===== src/rtl/axis_detector_packer_if.sv =====
// AXI4-Stream style bundle (tdata/tvalid/tready/tlast) with a width parameter.
// master drives tdata/tvalid/tlast and samples tready; slave is the mirror.
// Used for both the 128-bit event input and the 32-bit word output.
interface axis_detector_packer_if #(
  parameter int W = 32
);
  logic [W-1:0] tdata;
  logic         tvalid;
  logic         tready;
  logic         tlast;

  modport master (output tdata, tvalid, tlast, input tready);
  modport slave  (input tdata, tvalid, tlast, output tready);
endinterface


===== src/rtl/axis_detector_packer.sv =====
// Buffers 128-bit {time,hits} detector events in a FIFO and serializes each into four 32-bit
// AXI4-Stream words, closing a packet with tlast every cfg_data events.
// Ports: aclk/aresetn (sync, active-low), cfg_data (events per packet, 0 means 1),
// s_axis (event input; tready is tied high, events arriving while full are dropped),
// m_axis (word output, full valid/ready), sts_data (saturating dropped-event count).
// Latency: 2 cycles from event strobe to word 0 when idle; 4 cycles per event at full rate.
module axis_detector_packer #(
  parameter int FIFO_DEPTH = 16
) (
  input  logic                          aclk,
  input  logic                          aresetn,
  input  logic [15:0]                   cfg_data,
  axis_detector_packer_if.slave         s_axis,
  axis_detector_packer_if.master        m_axis,
  output logic [31:0]                   sts_data
);

  localparam int AW = $clog2(FIFO_DEPTH);
  localparam logic [AW:0] PTR_ONE = {{AW{1'b0}}, 1'b1};

  typedef enum logic {ST_IDLE, ST_SEND} state_t;

  state_t        state;
  state_t        state_nxt;

  logic [127:0]  mem [FIFO_DEPTH];
  logic [AW:0]   wr_ptr;
  logic [AW:0]   rd_ptr;
  logic          fifo_full;
  logic          fifo_empty;
  logic          push;
  logic          drop;
  logic          pop;
  logic [127:0]  head;

  logic [127:0]  hold;
  logic [1:0]    idx;
  logic [1:0]    idx_inc;
  logic [15:0]   ev_cnt;
  logic [15:0]   pkt_len;
  logic [15:0]   cfg_len;
  logic          xfer;
  logic          last_event;
  logic          pkt_start;

  logic [31:0]   tdata_r;
  logic          tvalid_r;
  logic          tlast_r;

  // The input stream has no flow control; overflow is handled by dropping.
  assign s_axis.tready = 1'b1;

  logic unused_s_tlast;
  assign unused_s_tlast = s_axis.tlast;

  assign m_axis.tdata  = tdata_r;
  assign m_axis.tvalid = tvalid_r;
  assign m_axis.tlast  = tlast_r;

  // Extra pointer MSB distinguishes full from empty when the index bits match.
  assign fifo_empty = (wr_ptr == rd_ptr);
  assign fifo_full  = (wr_ptr[AW] != rd_ptr[AW]) && (wr_ptr[AW-1:0] == rd_ptr[AW-1:0]);
  assign head       = mem[rd_ptr[AW-1:0]];

  // Full is judged on start-of-cycle occupancy, so a same-cycle pop never rescues an event.
  assign push = s_axis.tvalid & ~fifo_full;
  assign drop = s_axis.tvalid & fifo_full;

  assign xfer       = tvalid_r & m_axis.tready;
  assign idx_inc    = idx + 2'd1;
  assign cfg_len    = (cfg_data == 16'd0) ? 16'd1 : cfg_data;
  assign last_event = (ev_cnt == pkt_len - 16'd1);
  // A pop in SEND follows word 3, so the next event opens a packet exactly when
  // the current one closes; in IDLE the counter already tells us.
  assign pkt_start  = (state == ST_SEND) ? last_event : (ev_cnt == 16'd0);

  always_ff @(posedge aclk) begin
    if (!aresetn) begin
      state <= ST_IDLE;
    end else begin
      state <= state_nxt;
    end
  end

  always_comb begin
    state_nxt = state;
    pop       = 1'b0;
    case (state)
      ST_IDLE: begin
        if (!fifo_empty) begin
          pop       = 1'b1;
          state_nxt = ST_SEND;
        end
      end
      ST_SEND: begin
        if (xfer && idx == 2'd3) begin
          if (!fifo_empty) begin
            pop = 1'b1;
          end else begin
            state_nxt = ST_IDLE;
          end
        end
      end
      default: state_nxt = ST_IDLE;
    endcase
  end

  always_ff @(posedge aclk) begin
    if (push) begin
      mem[wr_ptr[AW-1:0]] <= s_axis.tdata;
    end
  end

  always_ff @(posedge aclk) begin
    if (!aresetn) begin
      wr_ptr   <= '0;
      rd_ptr   <= '0;
      hold     <= '0;
      idx      <= 2'd0;
      ev_cnt   <= 16'd0;
      pkt_len  <= 16'd1;
      tdata_r  <= 32'd0;
      tvalid_r <= 1'b0;
      tlast_r  <= 1'b0;
      sts_data <= 32'd0;
    end else begin
      if (push) begin
        wr_ptr <= wr_ptr + PTR_ONE;
      end
      if (pop) begin
        rd_ptr <= rd_ptr + PTR_ONE;
      end
      if (drop && sts_data != 32'hFFFF_FFFF) begin
        sts_data <= sts_data + 32'd1;
      end
      if (xfer && idx == 2'd3) begin
        ev_cnt <= last_event ? 16'd0 : ev_cnt + 16'd1;
      end

      if (pop) begin
        hold     <= head;
        idx      <= 2'd0;
        tdata_r  <= head[31:0];
        tvalid_r <= 1'b1;
        tlast_r  <= 1'b0;
        if (pkt_start) begin
          pkt_len <= cfg_len;
        end
      end else if (xfer) begin
        if (idx == 2'd3) begin
          tvalid_r <= 1'b0;
          tlast_r  <= 1'b0;
        end else begin
          idx     <= idx_inc;
          tdata_r <= hold[{idx_inc, 5'd0} +: 32];
          // Only word 3 of the packet's final event carries tlast.
          tlast_r <= (idx_inc == 2'd3) && last_event;
        end
      end
    end
  end

endmodule


===== src/flat_wrapper.sv =====
// flat-port wrapper written by rule: the top's interface ports become plain ports
module axis_detector_packer_flat 
#(
  parameter int FIFO_DEPTH = 16
)
  (aclk, aresetn, cfg_data, sts_data, s_axis_tdata, s_axis_tvalid, s_axis_tlast, s_axis_tready, m_axis_tdata, m_axis_tvalid, m_axis_tlast, m_axis_tready);
  axis_detector_packer_if #(.W(128)) s_axis_i ();
  axis_detector_packer_if #(.W(32)) m_axis_i ();
  input  logic aclk;
  input  logic aresetn;
  input  logic [15:0] cfg_data;
  output logic [31:0] sts_data;
  input wire logic [$bits(s_axis_i.tdata)-1:0] s_axis_tdata;
  input wire logic [$bits(s_axis_i.tvalid)-1:0] s_axis_tvalid;
  input wire logic [$bits(s_axis_i.tlast)-1:0] s_axis_tlast;
  output wire logic [$bits(s_axis_i.tready)-1:0] s_axis_tready;
  output wire logic [$bits(m_axis_i.tdata)-1:0] m_axis_tdata;
  output wire logic [$bits(m_axis_i.tvalid)-1:0] m_axis_tvalid;
  output wire logic [$bits(m_axis_i.tlast)-1:0] m_axis_tlast;
  input wire logic [$bits(m_axis_i.tready)-1:0] m_axis_tready;
  assign s_axis_i.tdata = s_axis_tdata;
  assign s_axis_i.tvalid = s_axis_tvalid;
  assign s_axis_i.tlast = s_axis_tlast;
  assign s_axis_tready = s_axis_i.tready;
  assign m_axis_tdata = m_axis_i.tdata;
  assign m_axis_tvalid = m_axis_i.tvalid;
  assign m_axis_tlast = m_axis_i.tlast;
  assign m_axis_i.tready = m_axis_tready;
  axis_detector_packer #(.FIFO_DEPTH(FIFO_DEPTH)) u_core (.aclk(aclk), .aresetn(aresetn), .cfg_data(cfg_data), .s_axis(s_axis_i), .m_axis(m_axis_i), .sts_data(sts_data));
endmodule

===== config.mk =====
export PLATFORM = asap7
export DESIGN_NAME = axis_detector_packer_flat
export DESIGN_NICKNAME = d
export VERILOG_FILES = /design/src/rtl/axis_detector_packer_if.sv /design/src/rtl/axis_detector_packer.sv /design/src/flat_wrapper.sv
export SDC_FILE = /design/constraint.sdc
export NUM_CORES = 2
export LEC_CHECK = 0
export BUFFER_PORTS_ARGS = -buffer_cell BUFx2_ASAP7_75t_R
export CORE_UTILIZATION = 40
export CORNER = WC
export CTS_CLUSTER_DIAMETER = 30
export CTS_CLUSTER_SIZE = 30
export DETAILED_ROUTE_END_ITERATION = 16
export PLACE_DENSITY = 0.58
export SETUP_SLACK_MARGIN = 15.0
export SYNTH_ARGS = -nofsm -noshare
export SYNTH_HDL_FRONTEND = slang
export SYNTH_SLANG_ARGS = --single-unit

===== constraint.sdc =====
# times in ps, capacitances in fF
create_clock -name aclk -period 730 [get_ports aclk]
set_input_delay 109.5 -clock aclk [delete_from_list [all_inputs] [get_ports aclk]]
set_output_delay 109.5 -clock aclk [all_outputs]
set_load 1 [all_outputs]

==> impl_metrics.py <==
metrics = {
    "synthesis": {
        "ys_async_sr_fraction_pct": 0,
        "yosysUniqueCellTypes": 31,
        "synth_compound_area_share_pct": 24.5,
        "synth_area_leaders": "DFFHQNx1 (43%), AO21x1 (15%), NOR2x1 (11%)",
        "synthAdderAreaFrac_pct": 0,
        "ys_seq_elements": 2259,
        "syn_area_sq_um": 1520,
        "synth_nets": 12400,
        "syn_area_per_cell_sq_um": 0.124,
        "synth_xor_area_share_pct": 0.486,
        "synth-simple-area-share_pct": 23.2,
        "ys.flop_type": "DFFHQNx1",
        "yosysWarnings": 1,
        "syn_inst": 12300,
        "synth_top_cell_by_area": "DFFHQNx1",
        "synth_comb_area_leader": "compound AO/OA/AOI/OAI gates",
        "synth_top_cell_area_share_pct": 43.4,
        "ys_seq_area_share_pct": 43.4,
    },
    "layout": {
        "final_cell_mix": "AO21x1 (2615), DFFHQNx1 (2253), NOR2x1 (1956)",
        "areaGrowthSynthToFinish_pct": 2.50,
        "fill_cells": 17700,
        "layout.nets": 12000,
        "antenna_cells": 0,
        "stdcell_count": 12600,
        "final_common_cell": "AO21x1",
        "drive_gt1_share_pct": 19.4,
        "final_area_sq_um": 1560,
    },
    "floorplanning": {
        "rows": 227,
        "die_area_sq_um": 4050,
        "core_sq_um": 3770,
        "die_h_um": 63.6,
        "io_pins": 216,
        "initial_utilization_pct": 40.2,
        "die_x_um": 63.6,
    },
    "cts": {
        "cts_tree": "done",
        "cts_hold_buf": 160,
        "numCtsBuffers": 89,
        "cts_resized": 0,
        "clkTransAtPathRegs_ps": 29,
        "clock-root-buffer": "BUFx16f",
        "postCtsSetupBuffers": 0,
        "clk_latency_ps": 175,
        "cts.htree.levels": 3,
        "cts.sinks": 2259,
        "cts_buffer_depth": 4,
    },
    "sta": {
        "timing.setup.tns_ps": 0,
        "rsz0062_at_grt": "no",
        "fin_skew_ps": 21.3,
        "timing.final.ws_setup_ps": 53.4,
        "fin_crit_ps": 677,
        "finalSetupViolCount": 0,
        "slew_headroom_pct": 12.0,
        "drv_slew": 0,
        "hold_viol": 0,
        "finalCritPeriodShare_pct": 92.7,
        "worstMarginPinSlew_ps": 281,
        "max_freq_mhz": 1480,
    },
    "outcome": {
        "outcome": "complete, no violations",
    },
    "global_route": {
        "grt_pass1_vias": 91000,
        "grt_max_degree": 78,
        "track_usage_pct": 10.9,
        "grt_pass1_wl_um": 55300,
        "grt.overflow.total": 0,
    },
    "placed_design": {
        "dp.cells": 12300,
        "place_ws_ps": 71.8,
        "io_buffers": 213,
        "dp_hpwl_um": 23700,
        "gp_congestion": 0.565,
        "dpl_cell_area_sq_um": 1500,
    },
    "worst_setup_path": {
        "slowest_stage": "DFFHQNx3",
        "critPathTopFamily": "compound AO/OA/AOI/OAI gates",
        "slowest_delay_ps": 165,
        "crit_fanout": 51,
        "worst_setup_path_start_kind": "register",
        "arrival_ps": 828,
        "cp.required_ps": 881,
        "crit_chain": "BUFx5, BUFx5, OA211x2, OR3x1, AO21x1, AO21x1, OA211x2",
        "worst_setup_path_end_kind": "register",
        "critical_path_buf_inv_count": 2,
        "crit_type": "register to register",
    },
    "power_and_ir_drop": {
        "p_leak_nw": 19600,
        "p_per_area_nw_per_um2": 5800,
        "vdd_drop_max_mv": 2.57,
    },
    "run": {
        "drv_cap": 0,
    },
    "routing": {
        "wl_per_cell_um": 3.05,
        "drc": 0,
        "viasPerCell": 8.30,
        "drt_iter0_drc": 2599,
        "drt_wl_total_um": 38400,
        "ant_nets": 0,
        "num_vias": 105000,
        "firstDrtPassIters": 5,
    },
    "worst_hold_path": {
        "hold_path_class": "input port to register",
    },
}
-- synthesized netlist by cell type, types with 30 or more instances --
cell type,number
AO21x1,2615
DFFHQNx1,2259
NOR2x1,1956
BUFx2,1197
INVx1,923
OA211x2,880
NAND2x1,781
OR3x1,435
AND3x1,401
AND2x2,361
OA21x2,141
OAI21x1,133
XNOR2x2,36
AOI22x1,30
-- state kept, by name, summed over array words and instances, names as in the netlist, named ones only --
register              cells
u_core.ev_cnt            16
u_core.hold              96
u_core.idx                2
u_core.m_axis.tdata      32
u_core.m_axis.tlast       1
u_core.m_axis.tvalid      1
u_core.mem             2048
u_core.pkt_len           16
u_core.rd_ptr             5
u_core.state              1
u_core.sts_data          32
u_core.wr_ptr             5
-- final timing paths --
kind                       startpoint                   to  slack, ps  depth (start not counted)
setup / recovery             register     u_core.hold[103]         53                          7
setup reg to reg             register     u_core.hold[103]         53                          7
hold reg to reg   u_core.sts_data[31]  u_core.sts_data[31]         87                          1
hold / removal       s_axis_tdata[67]    u_core.mem[0][67]         26                          3
-- through the flow --
stage	total power [mW]	hold WS [ps]	utilization, %
final	9.03	25.5	41.3
after global routing	9.28	10.5	41.3
after CTS	9.04	0.0979	41.3
after detailed placement	7.22	88.1	39.9
after global placement	7.20	87.3	39.9
after floorplan	6.79	80.7	-
-- metal layers --
| metal | vias to the layer above | routed length, um | global-route usage (%) |
|---|---|---|---|
| M5 | 4 | 640 | 1.25 |
| M3 | 5555 | 18500 | 22.6 |
| M6 | 0 | 0 | 0 |
| M4 | 404 | 3620 | 2.40 |
| M7 | - | 0 | 0 |
| M1 | 39700 | - | - |
| M2 | 58900 | 15700 | 26.8 |
-- worst reg2reg max path: stages, from the launching register on --
cell and delay (ps):
DFFHQNx3 165, BUFx5 92, BUFx5 99, OA211x2 121, OR3x1 46, AO21x1 39
AO21x1 42, OA211x2 58
-- where the power goes --
group	internal, mW	leakage [nW]	switching (mW)
clock	0.957	882	0.915
combinational	1.63	11500	1.49
sequential	3.69	7180	0.335
total	6.27	19600	2.74
-- final cells by class --
type / count / area [sq um] / area share [%]
Multi-Input combinational cell: 7894 / 732 / 47.0
Clock buffer: 108 / 39.3 / 2.52
Inverter: 923 / 40.6 / 2.61
Tie cell: 1 / 0.0437 / 0.00281
Timing Repair Buffer: 728 / 65.3 / 4.19
Tap cell: 683 / 19.9 / 1.28
Sequential cell: 2259 / 659 / 42.3
Clock inverter: 2 / 0.583 / 0.0375
-- logic make-up after synthesis --
logic type | Yosys count
simple gates | 4009
flops | 2259
other cells | 1
xor+xnor | 46
buf+inv | 2122
compound gates | 3839
No activity file was read; power rests on OpenSTA's default activity.
